<file path="config.mk">
export PLATFORM = ihp-sg13g2
export DESIGN_NAME = dpram_port_arbiter
export DESIGN_NICKNAME = d
export VERILOG_FILES = /design/src/rtl/dpram_port_arbiter.sv
export SDC_FILE = /design/constraint.sdc
export NUM_CORES = 1
export LEC_CHECK = 0
export ABC_AREA = 1
export BUFFER_PORTS_ARGS = -buffer_cell sg13g2_buf_2
export CAP_MARGIN = 5
export CORE_MARGIN = 24
export CORE_UTILIZATION = 50
export DETAILED_ROUTE_END_ITERATION = 10
export PLACE_DENSITY_LB_ADDON = 0.25
export SKIP_CTS_REPAIR_TIMING = 1
export SLEW_MARGIN = 25
export SYNTH_ARGS = -nofsm -noshare
export SYNTH_HDL_FRONTEND = slang
export SYNTH_SLANG_ARGS = --single-unit
</file>
<file path="constraint.sdc">
create_clock -name clk -period 4.81 [get_ports clk]
set_input_delay 0.962 -clock clk [delete_from_list [all_inputs] [get_ports clk]]
set_output_delay 0.962 -clock clk [all_outputs]
set_load 0.02 [all_outputs]
</file>
<file path="src/rtl/dpram_port_arbiter.sv">
// Round-robin arbiter sharing both ports of a true dual-port RAM among N_REQ requesters.
// Optional feature: define DPRAM_ARB_COLLISION_CNT_EN to add the collision_cnt output.
module dpram_port_arbiter #(
    parameter int N_REQ      = 4,
    parameter int DATA_WIDTH = 8,
    parameter int ADDR_WIDTH = 4
) (
    input  logic                        clk,
    input  logic                        rst_n,
    input  logic [N_REQ-1:0]            req,
    input  logic [N_REQ-1:0]            req_we,
    input  logic [N_REQ*ADDR_WIDTH-1:0] req_addr,
    input  logic [N_REQ*DATA_WIDTH-1:0] req_wdata,
    output logic [N_REQ-1:0]            gnt,
    output logic [N_REQ-1:0]            rvalid,
    output logic [N_REQ*DATA_WIDTH-1:0] rdata,
`ifdef DPRAM_ARB_COLLISION_CNT_EN
    output logic [15:0]                 collision_cnt,
`endif
    output logic                        ram_we_a,
    output logic [ADDR_WIDTH-1:0]       ram_addr_a,
    output logic [DATA_WIDTH-1:0]       ram_din_a,
    input  logic [DATA_WIDTH-1:0]       ram_dout_a,
    output logic                        ram_we_b,
    output logic [ADDR_WIDTH-1:0]       ram_addr_b,
    output logic [DATA_WIDTH-1:0]       ram_din_b,
    input  logic [DATA_WIDTH-1:0]       ram_dout_b
);
    localparam int              PW       = (N_REQ > 1) ? $clog2(N_REQ) : 1;
    localparam logic [PW-1:0]   LAST_IDX = PW'(N_REQ - 1);
    localparam logic [PW:0]     N_WIDE   = (PW + 1)'(N_REQ);

    logic [ADDR_WIDTH-1:0] addr_arr  [N_REQ];
    logic [DATA_WIDTH-1:0] wdata_arr [N_REQ];
    logic [DATA_WIDTH-1:0] rd_arr    [N_REQ];

    logic [PW-1:0] ptr;
    logic [PW-1:0] a_idx;
    logic [PW-1:0] b_idx;
    logic [PW-1:0] last_idx;
    logic [PW-1:0] tag_a;
    logic [PW-1:0] tag_b;
    logic          a_found;
    logic          b_found;
    logic          tag_a_vld;
    logic          tag_b_vld;
`ifdef DPRAM_ARB_COLLISION_CNT_EN
    logic          conflict_skip;
`endif

    always_comb begin
        for (int k = 0; k < N_REQ; k++) begin
            addr_arr[k]  = req_addr[k*ADDR_WIDTH +: ADDR_WIDTH];
            wdata_arr[k] = req_wdata[k*DATA_WIDTH +: DATA_WIDTH];
        end
    end

    // Port A takes the first requester at or after ptr; port B continues the scan
    // past the A winner, skipping anything that would collide with A's address.
    always_comb begin
        logic [PW:0]   wide;
        logic [PW-1:0] idx;
        a_found = 1'b0;
        a_idx   = '0;
        b_found = 1'b0;
        b_idx   = '0;
        wide    = '0;
        idx     = '0;
`ifdef DPRAM_ARB_COLLISION_CNT_EN
        conflict_skip = 1'b0;
`endif
        for (int k = 0; k < N_REQ; k++) begin
            wide = {1'b0, ptr} + (PW + 1)'(k);
            if (wide >= N_WIDE) wide = wide - N_WIDE;
            idx = wide[PW-1:0];
            if (!a_found && req[idx]) begin
                a_found = 1'b1;
                a_idx   = idx;
            end
        end
        for (int k = 1; k < N_REQ; k++) begin
            wide = {1'b0, a_idx} + (PW + 1)'(k);
            if (wide >= N_WIDE) wide = wide - N_WIDE;
            idx = wide[PW-1:0];
            if (a_found && !b_found && req[idx]) begin
                if (addr_arr[idx] == addr_arr[a_idx] && (req_we[idx] || req_we[a_idx])) begin
`ifdef DPRAM_ARB_COLLISION_CNT_EN
                    conflict_skip = 1'b1;
`endif
                end else begin
                    b_found = 1'b1;
                    b_idx   = idx;
                end
            end
        end
    end

    assign last_idx = b_found ? b_idx : a_idx;

    always_comb begin
        gnt        = '0;
        ram_we_a   = 1'b0;
        ram_we_b   = 1'b0;
        ram_addr_a = addr_arr[a_idx];
        ram_din_a  = wdata_arr[a_idx];
        ram_addr_b = addr_arr[b_idx];
        ram_din_b  = wdata_arr[b_idx];
        if (rst_n) begin
            if (a_found) begin
                gnt[a_idx] = 1'b1;
                ram_we_a   = req_we[a_idx];
            end
            if (b_found) begin
                gnt[b_idx] = 1'b1;
                ram_we_b   = req_we[b_idx];
            end
        end
    end

    // Read tags remember who owns the RAM output arriving on the next cycle.
    always_ff @(posedge clk) begin
        if (!rst_n) begin
            ptr       <= '0;
            tag_a     <= '0;
            tag_b     <= '0;
            tag_a_vld <= 1'b0;
            tag_b_vld <= 1'b0;
        end else begin
            if (a_found) begin
                ptr <= (last_idx == LAST_IDX) ? '0 : last_idx + PW'(1);
            end
            tag_a     <= a_idx;
            tag_b     <= b_idx;
            tag_a_vld <= a_found && !req_we[a_idx];
            tag_b_vld <= b_found && !req_we[b_idx];
        end
    end

    always_comb begin
        rvalid = '0;
        for (int k = 0; k < N_REQ; k++) begin
            rd_arr[k] = '0;
        end
        if (rst_n && tag_a_vld) begin
            rvalid[tag_a] = 1'b1;
            rd_arr[tag_a] = ram_dout_a;
        end
        if (rst_n && tag_b_vld) begin
            rvalid[tag_b] = 1'b1;
            rd_arr[tag_b] = ram_dout_b;
        end
    end

    always_comb begin
        for (int k = 0; k < N_REQ; k++) begin
            rdata[k*DATA_WIDTH +: DATA_WIDTH] = rd_arr[k];
        end
    end

`ifdef DPRAM_ARB_COLLISION_CNT_EN
    always_ff @(posedge clk) begin
        if (!rst_n) begin
            collision_cnt <= '0;
        end else if (conflict_skip && collision_cnt != 16'hFFFF) begin
            collision_cnt <= collision_cnt + 16'd1;
        end
    end
`endif

endmodule

</file>
# [After elaboration in Yosys (flattened, before gate mapping)]
# Cells that the tools add are included.
[word_totals] ramBits=0 latch_bits=0 inputBits=74 elab_cells=194 regBits=8 n_memories=0 mem_bits_ro=0
[classes] n_eq_ne=4 n_mul=0 shift=0 div_mod_pow=0 n_lt_le_gt_ge=31 n_bitwise=10 addsub=14 reduce_logical=31 mux=99
[op_table] cell="$mux W32" n=2
[op_table] cell="$mux W4" n=16
[op_table] cell="$mux W8" n=6
[op_table] cell="$bmux W4 S2" n=5
[op_table] cell="$ge A3 B3 Y1 const B" n=13
[op_table] cell="$mux W2" n=19
[op_table] cell="$lt A2 B3 Y1 const B" n=11
[op_table] cell="$and A32 B32 Y32" n=1
[op_table] cell="$bmux W8 S2" n=2
[op_table] cell="$bwmux W32" n=1
[op_table] cell="$demux W8 S2" n=2
[op_table] cell="$mux W1" n=30
[op_table] cell="$bmux W1 S2" n=12
[op_table] cell="$logic_and A1 B1 Y1" n=21
[op_table] cell="$not A2 Y3" n=7
[op_table] cell="$sub A2 B1 Y2 const B" n=7
[op_table] cell="$add A2 B2 Y3 const B" n=4
[op_table] cell="$eq A4 B4 Y1" n=3
[op_table] cell="$demux W1 S2" n=4
[op_table] cell="$ge A2 B1 Y1 const B" n=4
[op_table] cell="$or A4 B4 Y4" n=2
[op_table] cell="$logic_not A1 Y1" n=7
[op_table] cell="$add A2 B1 Y3 const B" n=2
[op_table] cell="$lt A3 B1 Y1 const B" n=2
[op_table] cell="other kinds (4)" n=6

# [Depth between registers and ports, before layout]
# Gate-level depths: netlist (run 1).
[depth] depth_word=40 mapped_depth=31 ltp_nobuf=28

# [Worst setup path after synthesis (run 1)]
# No wires, ideal clock.
[synth_timing] path_kind="in2out" from="in req[2]" to="out gnt[3]" arrival_ns=2.933 path_slack_ns=0.915 cell_stages=24 path_cell_list="inv_1 nand2_1 nand2_1 nand2_1 nor2_1 nand2_1 nand3_1 buf_2 nand2_2 buf_8 nand2b_1 nand2_1 o21ai_1 xnor2_1 nor2_2 nand2_2 nand2_2 nand3_1 nand2_2 nand2_2 nor2_2 buf_8 nor2_1 nor2_1"
[synth_lines] item="start, declared" line="10" text="input logic [N_REQ-1:0] req,"
[synth_lines] item="$bmux W1 S2" line="76" text="if (!a_found && req[idx]) begin"
[synth_lines] item="$mux W1 (implied by the code)" line="76"
[synth_lines] item="$mux W1" line="76"
[synth_lines] item="$logic_not A1 Y1" line="76"
[synth_lines] item="$logic_and A1 B1 Y1" line="76"
[synth_lines] item="$mux W1" line="76"
[synth_lines] item="$logic_not A1 Y1" line="76"
[synth_lines] item="$logic_and A1 B1 Y1" line="76"
[synth_lines] item="[... 8 more ...]"
[synth_lines] item="named net ram_addr_a[1]" line="21" text="output logic [ADDR_WIDTH-1:0] ram_addr_a,"
[synth_lines] item="[... 11 more ...]"
[synth_lines] item="$mux W2" line="85" text="if (a_found && !b_found && req[idx]) begin"
[synth_lines] item="$lt A2 B3 Y1 (implied by the code) / $ge A2 B1 Y1 (equally long branches)" line="114" text="gnt[b_idx] = 1'b1;"
[synth_lines] item="$logic_and A1 B1 Y1 (implied by the code)" line="114"
[synth_lines] item="$mux W1 (implied by the code)" line="114"
[synth_lines] item="$demux W1 S2" line="114"
[synth_lines] item="$or A4 B4 Y4 (no line)"
[synth_lines] item="$mux W4 (*)" line="113" text="if (b_found) begin"
[synth_lines] item="$mux W4 (*)" line="108" text="if (rst_n) begin"
[synth_lines] item="end, declared" line="14" text="output logic [N_REQ-1:0] gnt,"
# The timed path passes the listed nets; every way through them passes the cells marked *. The select of a mux whose other input is x is not followed.

# [Final worst setup path (run 1)]
[layout_timing] from="in req[1]" to="out ram_addr_b[1]"
[layout_via] elab_chain_cells=35
[layout_lines] item="$bmux W1 S2" line="76"
[layout_lines] item="$mux W1 (implied by the code)" line="76"
[layout_lines] item="$mux W1" line="76"
[layout_lines] item="$logic_not A1 Y1" line="76"
[layout_lines] item="$logic_and A1 B1 Y1" line="76"
[layout_lines] item="$mux W1" line="76"
[layout_lines] item="$logic_not A1 Y1" line="76"
[layout_lines] item="$logic_and A1 B1 Y1" line="76"
[layout_lines] item="[... 16 more ...]"
[layout_lines] item="$logic_and A1 B1 Y1 (2 in series)" line="85"
[layout_lines] item="$mux W1" line="85"
[layout_lines] item="$logic_not A1 Y1" line="85"
[layout_lines] item="$logic_and A1 B1 Y1 (2 in series)" line="85"
[layout_lines] item="$mux W2 (*)" line="85"
[layout_lines] item="$not A2 Y3 (implied by the code) (*)" line="106" text="ram_addr_b = addr_arr[b_idx];"
[layout_lines] item="$bmux W4 S2 (*)" line="106"
[layout_lines] item="$mux W4 (implied by the code) (*) (2 in series)" line="106"
[layout_lines] item="end, declared" line="25" text="output logic [ADDR_WIDTH-1:0] ram_addr_b,"
# Every way passes the cells marked *; elsewhere a longest branch is shown, timed or not. The select of a mux whose other input is x is not followed.

==> metrics.yaml, run 1 <==
cts:
  clk_path_buf_depth: 2
  cts_sinks: 8
  h-tree-depth: 1
  root_buffer: "buf_4"
  clock_latency_ns: 0.16
  cts_tree: "built"
  clk_pin_slew_ns: 0.03
  cts_inserted_buffers: 3
run:
  drv_cap: 0
synthesis:
  synth_area_per_cell_um2: 9.13
  ys.flop_type: "dfrbpq_1"
  yosysSeqAreaShare: 0.0805
  synthCells: 533
  synth_top_area_frac: 0.316
  syn_area_um2: 4870
  synth.most_common_cell: "nand2_1"
  yosysUniqueCellTypes: 30
  synth_common_cells: "nand2_1 (212), inv_1 (46), o21ai_1 (45), nor2_1 (36), nand3_1 (34)"
  ys_ff_latch: 8
  ys_warn_count: 1
  synthTopCellsByArea: "nand2_1 (32%), o21ai_1 (8.4%), dfrbpq_1 (8.1%)"
  synth_area_leader_cell: "nand2_1"
final_layout:
  final_util: 0.661
  instances_no_fill: 694
  synthToLayoutAreaGrowth_pct: 26.3
  fillers: 587
  antenna_cells: 0
  nets: 770
  drive_gt1_frac: 0.267
grt:
  grt.total_usage: 0.0947
  first_global_vias: 3625
  grt_pass1_wl_um: 23700
  antenna_found_initial: 0
  grt_max_degree: 9
  overflow: 0
setup_path:
  worstPathArrival_ns: 3.57
  path_class: "input pin to output port"
  crit_slowest_cell: "nand2_2"
  start_kind: "input pin"
  crit_path_max_incr_delay_ns: 0.15
  reg2reg_from: "ptr[0]$_SDFFE_PN0P_"
  crit_path_end_kind: "output port"
  cp.required_ns: 3.85
  crit_start: "req[1]"
  path_max_fanout: 8
  worstRegToRegCells: 29
route:
  drtPass1Iterations: 5
  routed_wl_um: 15800
  drc: 0
  vias: 3944
  avgViaCountPerCell: 5.68
  routedWlPerCell_um: 22.8
  wl_metal2_um: 8860
  drtIter0Drc: 363
  ant_nets: 0
  wl_metal3_um: 5790
  metal4_length_um: 1170
hold_path:
  hold_class: "register to register"
  min_path_cells: 2
  min_from: "ptr[0]$_SDFFE_PN0P_"
timing:
  relSlewSlack: 0.918
  max_freq_mhz: 221
  rsz0062_at_grt: "true"
  slew_violations: 0
  min_period_ns: 4.53
  hold_viol_final: 0
  fin_crit_sh: 0.941
  finClkSkew_ns: 0.00107
  fin_ws_ns: 0.282
  fanout_violations: 0
  setup_viol_count_final: 0
  worst_slew_pin_slew_ns: 0.207
  hold_ws_ns: 0.419
outcome:
  status: "completed"
die:
  die_w_um: 147
  taps: 0
  die_h_um: 147
  dieArea_um2: 21500
  io_pins: 140
  core-area_um2: 9300
  num_rows: 25
  start_util: 0.524
place:
  place_congestion: 0.548
  dp_slack_ns: 0.263
  dp.cells: 683
  portBuffers: 139
  dpl.hpwl_um: 13800
-- routing by layer --
metal   global-route usage  vias up  part of all wire
Metal1                   -     2020                 -
Metal2               0.268     1725              0.56
Metal3               0.125      197              0.37
Metal4             0.00319        2             0.074
Metal5                   0        -           0.00044
-- stage by stage --
stage | area (um2) | TNS (ns)
CTS | 6080 | 0
detailed placement | 6030 | 0
finish | 6150 | 0
floorplan | 4920 | 0
global route | 6150 | -0.0134
global placement | 6030 | 0
-- cell type report --
| cell class | count | area (um2) | area share |
|---|---|---|---|
| multi-input cells | 444 | 3780 | 0.616 |
| repair buffers | 178 | 1560 | 0.254 |
| inverters | 53 | 308 | 0.0502 |
| clock buffers | 3 | 43.5 | 0.00708 |
| tie cells | 8 | 58.1 | 0.00945 |
| flip-flops and latches | 8 | 392 | 0.0638 |
-- placed cells by master, fill, tap and decap left out, types with 15 or more instances in the layout --
master   instances
nor2_1          36
inv_1           46
buf_1           33
nand2_1        212
a22oi_1         25
a21oi_1         15
o21ai_1         45
nand2_2         16
nand3_1         34
buf_2          144
-- cells by family (layout without fill, tap and decap cells) --
logic type,after synthesis,after routing,share of synthesized area
compound gates,87,87,0.174
xor+xnor,12,12,0.0358
buf+inv,80,234,0.141
flops,8,8,0.0805
other cells,1,8,0.00149
simple gates,345,345,0.568
-- worst paths after layout --
| path | end | slack, ns |
|---|---|---|
| max | ram_addr_b[1] | 0.28 |
| min | ptr[0]$_SDFFE_PN0P_ | 0.42 |
| min reg2reg | ptr[0]$_SDFFE_PN0P_ | 0.42 |
| max reg2reg | tag_b_vld$_SDFF_PN0_ | 1.89 |
-- flip-flops by register name, summed over array words and instances, names as in the netlist --
| name | count |
|---|---|
| ptr | 2 |
| tag_a | 2 |
| tag_b | 2 |
| tag_a_vld | 1 |
| tag_b_vld | 1 |
-- critical path, delay by kind of cell --
family / cells / cell delay [ns]
buffers and inverters: 9 / 0.85
AO/OA/AOI/OAI: 1 / 0.09
AND/OR/NAND/NOR: 21 / 1.67
Power of run 1 is not shown: default switching activity piles up to over one toggle a cycle in this logic, so the estimate is an artifact.
==> inputs of run 2 (changes only) <==
- CTS_BUF_LIST: unset -> sg13g2_buf_8 sg13g2_buf_16
- PLACE_DENSITY: unset -> 0.88
- PLACE_DENSITY_LB_ADDON: 0.25 -> unset
==> metrics.yaml, run 2 (synthesis gave the netlist of run 1 again) <==
die:
  taps: 0  # unchanged
  dieArea_um2: 21500  # unchanged
  io_pins: 140  # unchanged
  start_util: 0.524  # unchanged
  die_h_um: 147  # unchanged
  die_w_um: 147  # unchanged
  core-area_um2: 9300  # unchanged
  num_rows: 25  # unchanged
place:
  portBuffers: 139  # unchanged
  place_congestion: 0.562  # +2.6%
  dpl.hpwl_um: 14100  # +2.8%
setup_path:
  worstRegToRegCells: 27  # -6.9%
  r2r-end: "tag_b_vld$_SDFF_PN0_"
  worstPathArrival_ns: 3.62  # +0.05 ns
  worst-path-buf-inv: 7  # -2
  crit_start: "req[1]"
  path_delay_family: "simple AND/OR/NAND/NOR gates"
  reg2reg_from: "ptr[0]$_SDFFE_PN0P_"
  critical_path_depth: 27  # -13%
  path_max_fanout: 8  # unchanged
  cp.required_ns: 3.85  # about the same
  path_class: "input pin to output port"
  start_kind: "input pin"
  cp-endpoint: "ram_din_b[1]"
  crit_slowest_cell: "nor2_2"
  crit_path_end_kind: "output port"
  reg2reg_slack_ns: 1.85  # -0.04 ns
  crit_path_max_incr_delay_ns: 0.20  # +0.05 ns
timing:
  fanout_violations: 0  # unchanged
  max_freq_mhz: 218  # -1.2%
  setup_viol_count_final: 0  # unchanged
  finClkSkew_ns: 0.000918  # -0.000157 ns
  worst_slew_pin_slew_ns: 0.289  # +0.0829 ns
  min_period_ns: 4.58  # +0.0556 ns
  rsz0062_at_grt: "false"
  fin_crit_sh: 0.953  # +0.0116
  final.setup.tns_ns: 0  # unchanged
  relSlewSlack: 0.885  # -0.0331
  hold_viol_final: 0  # unchanged
  slew_violations: 0  # unchanged
route:
  drtIter0Drc: 464  # +28%
  routed_wl_um: 16200  # +2.3%
  ant_nets: 0  # unchanged
  wl_metal3_um: 5830  # +0.60%
  drtPass1Iterations: 4  # -1
  avgViaCountPerCell: 5.87  # +3.3%
  vias: 4037  # +2.4%
  routedWlPerCell_um: 23.5  # +3.2%
  drc: 0  # unchanged
  wl_metal2_um: 9010  # +1.7%
  metal4_length_um: 1360  # +16%
cts:
  cts_tree: "built"
  h-tree-depth: 1  # unchanged
  clk_pin_slew_ns: 0.02  # about the same
  root_buffer: "buf_8"
  clk_path_buf_depth: 2  # unchanged
  cts_sinks: 8  # unchanged
  clock_latency_ns: 0.12  # -0.04 ns
  cts_inserted_buffers: 3  # unchanged
grt:
  grt.total_usage: 0.0977  # +0.00297
  overflow: 0  # unchanged
  antenna_found_initial: 0  # unchanged
  grt_pass1_wl_um: 24500  # +3.2%
  grt_max_degree: 9  # unchanged
  first_global_vias: 3635  # +0.28%
final_layout:
  final_cell_mix: "nand2_1 (212), buf_2 (144), inv_1 (46)"
  synthToLayoutAreaGrowth_pct: 25.8
  reg_top3: "ptr: 2 flops, tag_a: 2 flops, tag_b: 2 flops"
  fillers: 526  # -10%
  final-seq-area_um2: 392  # unchanged
  nets: 764  # -0.78%
  antenna_cells: 0  # unchanged
  multi_input_area_um2: 3780  # unchanged
  layout_commonest_cell: "nand2_1"
  drive_gt1_frac: 0.267  # +0.000871
outcome:
  status: "completed"
hold_path:
  hold_class: "register to register"
  min_from: "ptr[0]$_SDFFE_PN0P_"
  min_path_cells: 2  # unchanged
run:
  drv_cap: 0  # unchanged
[run 2: cell count changes in the layout (fill, tap and decap cells not counted)]
cell	before	now
buf_4	4	0
buf_1	33	28
buf_8	0	3
[run 2: routing by layer]
layer,track usage,share of wire,vias to the layer above
Metal1,-,-,2012
Metal2,0.286,0.56,1775
Metal5,0,0,-
Metal3,0.121,0.36,250
Metal4,0.00446,0.084,0
[run 2: worst min path at each step]
stage / endpoint / slack [ns]
final: ptr[0]$_SDFFE_PN0P_ / 0.44
after CTS: ptr[0]$_SDFFE_PN0P_ / 0.44
after floorplan: ptr[1]$_SDFFE_PN0P_ / 0.44
after detailed placement: ptr[0]$_SDFFE_PN0P_ / 0.43
after global routing: ptr[0]$_SDFFE_PN0P_ / 0.47
after global placement: ptr[0]$_SDFFE_PN0P_ / 0.41
[run 2: final cells by class]
class	instances	share of cell area
tie	8	0.00948
clock buffer	3	0.0116
timing repair buffer	172	0.247
multi-input combinational	444	0.618
inverter	53	0.0504
sequential	8	0.0640
[run 2: through the flow]
| stage | worst slack (ns) | instances | utilization | area [um2] | hold WS, ns |
|---|---|---|---|---|---|
| detailed placement | 0.158 | 682 | 0.648 | 6030 | 0.426 |
| global placement | 0.322 | 682 | 0.648 | 6030 | 0.408 |
| floorplan | 0.915 | 540 | - | 4920 | 0.443 |
| CTS | 0.147 | 685 | 0.656 | 6100 | 0.436 |
| finish | 0.226 | 688 | 0.659 | 6120 | 0.435 |
| global route | 0.0000839 | 688 | 0.659 | 6120 | 0.474 |
[run 2: worst register-to-register path, stage delays in order (launching register included)]
cell,delay (ns)
dfrbpq_1,0.26
inv_4,0.06
buf_1,0.14
nand2_1,0.07
nand2_1,0.11
nand2_1,0.08
nand2_1,0.08
nor2_1,0.06
inv_1,0.04
nor2_2,0.08
inv_2,0.09
nand2_2,0.10
buf_2,0.14
buf_1,0.17
nand2b_2,0.08
nand3_1,0.05
o21ai_1,0.16
xnor2_1,0.16
nor2_2,0.07
nand2_2,0.07
nand2_2,0.06
nand3_1,0.11
nand2_2,0.07
nand2_2,0.14
nor2_2,0.20
nand2_1,0.09
nand2_1,0.06
nor3_1,0.05
Power of run 2 is left out for the same reason.
==> inputs of run 3 (changes only) <==
- CORE_UTILIZATION: 50 -> 56
- PLACE_DENSITY: 0.88 -> 0.95
==> metrics.yaml, run 3 (synthesis gave the netlist of run 1 again) <==
final_layout:
  drive_gt1_frac: 0.267  # unchanged
  synthToLayoutAreaGrowth_pct: 25.9  # about the same
  instances_no_fill: 688  # unchanged
  nets: 764  # unchanged
  final_cell_mix: "nand2_1 (212), buf_2 (143), inv_1 (46)"
  final-seq-area_um2: 392  # unchanged
  layout_commonest_cell: "nand2_1"
  multi_input_area_um2: 3780  # unchanged
  reg_top3: "ptr: 2 flops, tag_a: 2 flops, tag_b: 2 flops"
  antenna_cells: 0  # unchanged
  fillers: 446  # -15%
outcome:
  status: "completed"
route:
  avgViaCountPerCell: 6.14  # +4.7%
  routedWlPerCell_um: 23.7  # +0.81%
  drc: 0  # unchanged
  drtIter0Drc: 472  # +1.7%
  vias: 4227  # +4.7%
  ant_nets: 0  # unchanged
  routed_wl_um: 16300  # +0.81%
  drtPass1Iterations: 4  # unchanged
run:
  drv_cap: 0  # unchanged
die:
  taps: 0  # unchanged
  start_util: 0.576  # +0.0527
  die_h_um: 141  # -3.7%
  dieArea_um2: 19900  # -7.3%
  num_rows: 24  # -4.0%
  io_pins: 140  # unchanged
  die_w_um: 141  # -3.7%
  core-area_um2: 8450  # -9.2%
hold_path:
  hold_class: "register to register"
  min_path_cells: 2  # unchanged
timing:
  final.setup.tns_ns: 0  # unchanged
  fin_crit_sh: 0.950  # -0.00343
  setup_viol_count_final: 0  # unchanged
  min_period_ns: 4.57  # -0.0165 ns
  relSlewSlack: 0.887  # +0.00283
  max_freq_mhz: 219  # +0.36%
  worst_slew_pin_slew_ns: 0.282  # -0.00710 ns
  fanout_violations: 0  # unchanged
  rsz0062_at_grt: "false"
  slew_violations: 0  # unchanged
  finClkSkew_ns: 0.000710  # -0.000208 ns
  hold_viol_final: 0  # unchanged
cts:
  root_buffer: "buf_8"
  clock_latency_ns: 0.12  # about the same
  clk_path_buf_depth: 2  # unchanged
  cts_inserted_buffers: 3  # unchanged
  clk_pin_slew_ns: 0.02  # about the same
  cts_sinks: 8  # unchanged
  h-tree-depth: 1  # unchanged
  cts_tree: "built"
grt:
  grt.total_usage: 0.106  # +0.00864
  overflow: 0  # unchanged
  use_metal3: 0.138  # +0.0178
  metal4_usage: 0.00492  # +0.000460
  first_global_vias: 3767  # +3.6%
  antenna_found_initial: 0  # unchanged
  grt_pass1_wl_um: 24500  # +0.11%
  top_usage_layer: "Metal2"
  gr-usage-metal2: 0.303  # +0.0166
  grt_max_degree: 9  # unchanged
setup_path:
  worstRegToRegCells: 28  # +3.7%
  path_class: "input pin to output port"
  cp.required_ns: 3.85  # about the same
  start_kind: "input pin"
  path_max_fanout: 8  # unchanged
  crit_slowest_cell: "nor2_2"
  crit_path_end_kind: "output port"
  crit_path_max_incr_delay_ns: 0.19  # about the same
  cp_common_cell: "nand2_1"
  worstPathArrival_ns: 3.61  # about the same
place:
  dp.cells: 683  # +0.15%
  place_congestion: 0.598  # +6.3%
  portBuffers: 139  # unchanged
  dpl.hpwl_um: 14000  # -0.87%
run 3: changes by cell type in the layout (fill, tap and decap cells not counted):
cell / previous run / this run
buf_4: 0 / 1
buf_2: 144 / 143
run 3: cell type report:
cell class,instances,share of cell area
clock buffer,3,0.0115
inverter,53,0.0503
multi-input combinational,444,0.618
sequential,8,0.0639
tie,8,0.00947
timing repair buffer,172,0.247
run 3: final timing paths:
path / start / to / slack, ns
setup / recovery: req[0] / ram_din_b[5] / 0.24
hold / removal: ptr[0]$_SDFFE_PN0P_ / ptr[0]$_SDFFE_PN0P_ / 0.44
setup reg to reg: ptr[0]$_SDFFE_PN0P_ / tag_b_vld$_SDFF_PN0_ / 1.89
hold reg to reg: ptr[0]$_SDFFE_PN0P_ / ptr[0]$_SDFFE_PN0P_ / 0.44
run 3: per-stage QoR:
step / worst slack (ns) / utilization / hold WS (ns) / area (um2)
floorplan: 0.915 / - / 0.443 / 4920
global placement: 0.442 / 0.714 / 0.410 / 6030
detailed placement: 0.297 / 0.714 / 0.440 / 6030
CTS: 0.286 / 0.722 / 0.448 / 6100
global route: 0.00171 / 0.726 / 0.463 / 6130
finish: 0.243 / 0.726 / 0.439 / 6130
run 3: per-layer routing:
metal	share of wire	wire, um
Metal4	0.10	1650
Metal3	0.37	6060
Metal5	0	0
Metal2	0.53	8620
run 3: worst max-delay path, delay by kind of cell:
kind	cells	cell delay, ns
simple gates	19	1.62
buf+inv	7	0.81
xor+xnor	1	0.10
compound gates	1	0.09
Power of run 3 is left out for the same reason.
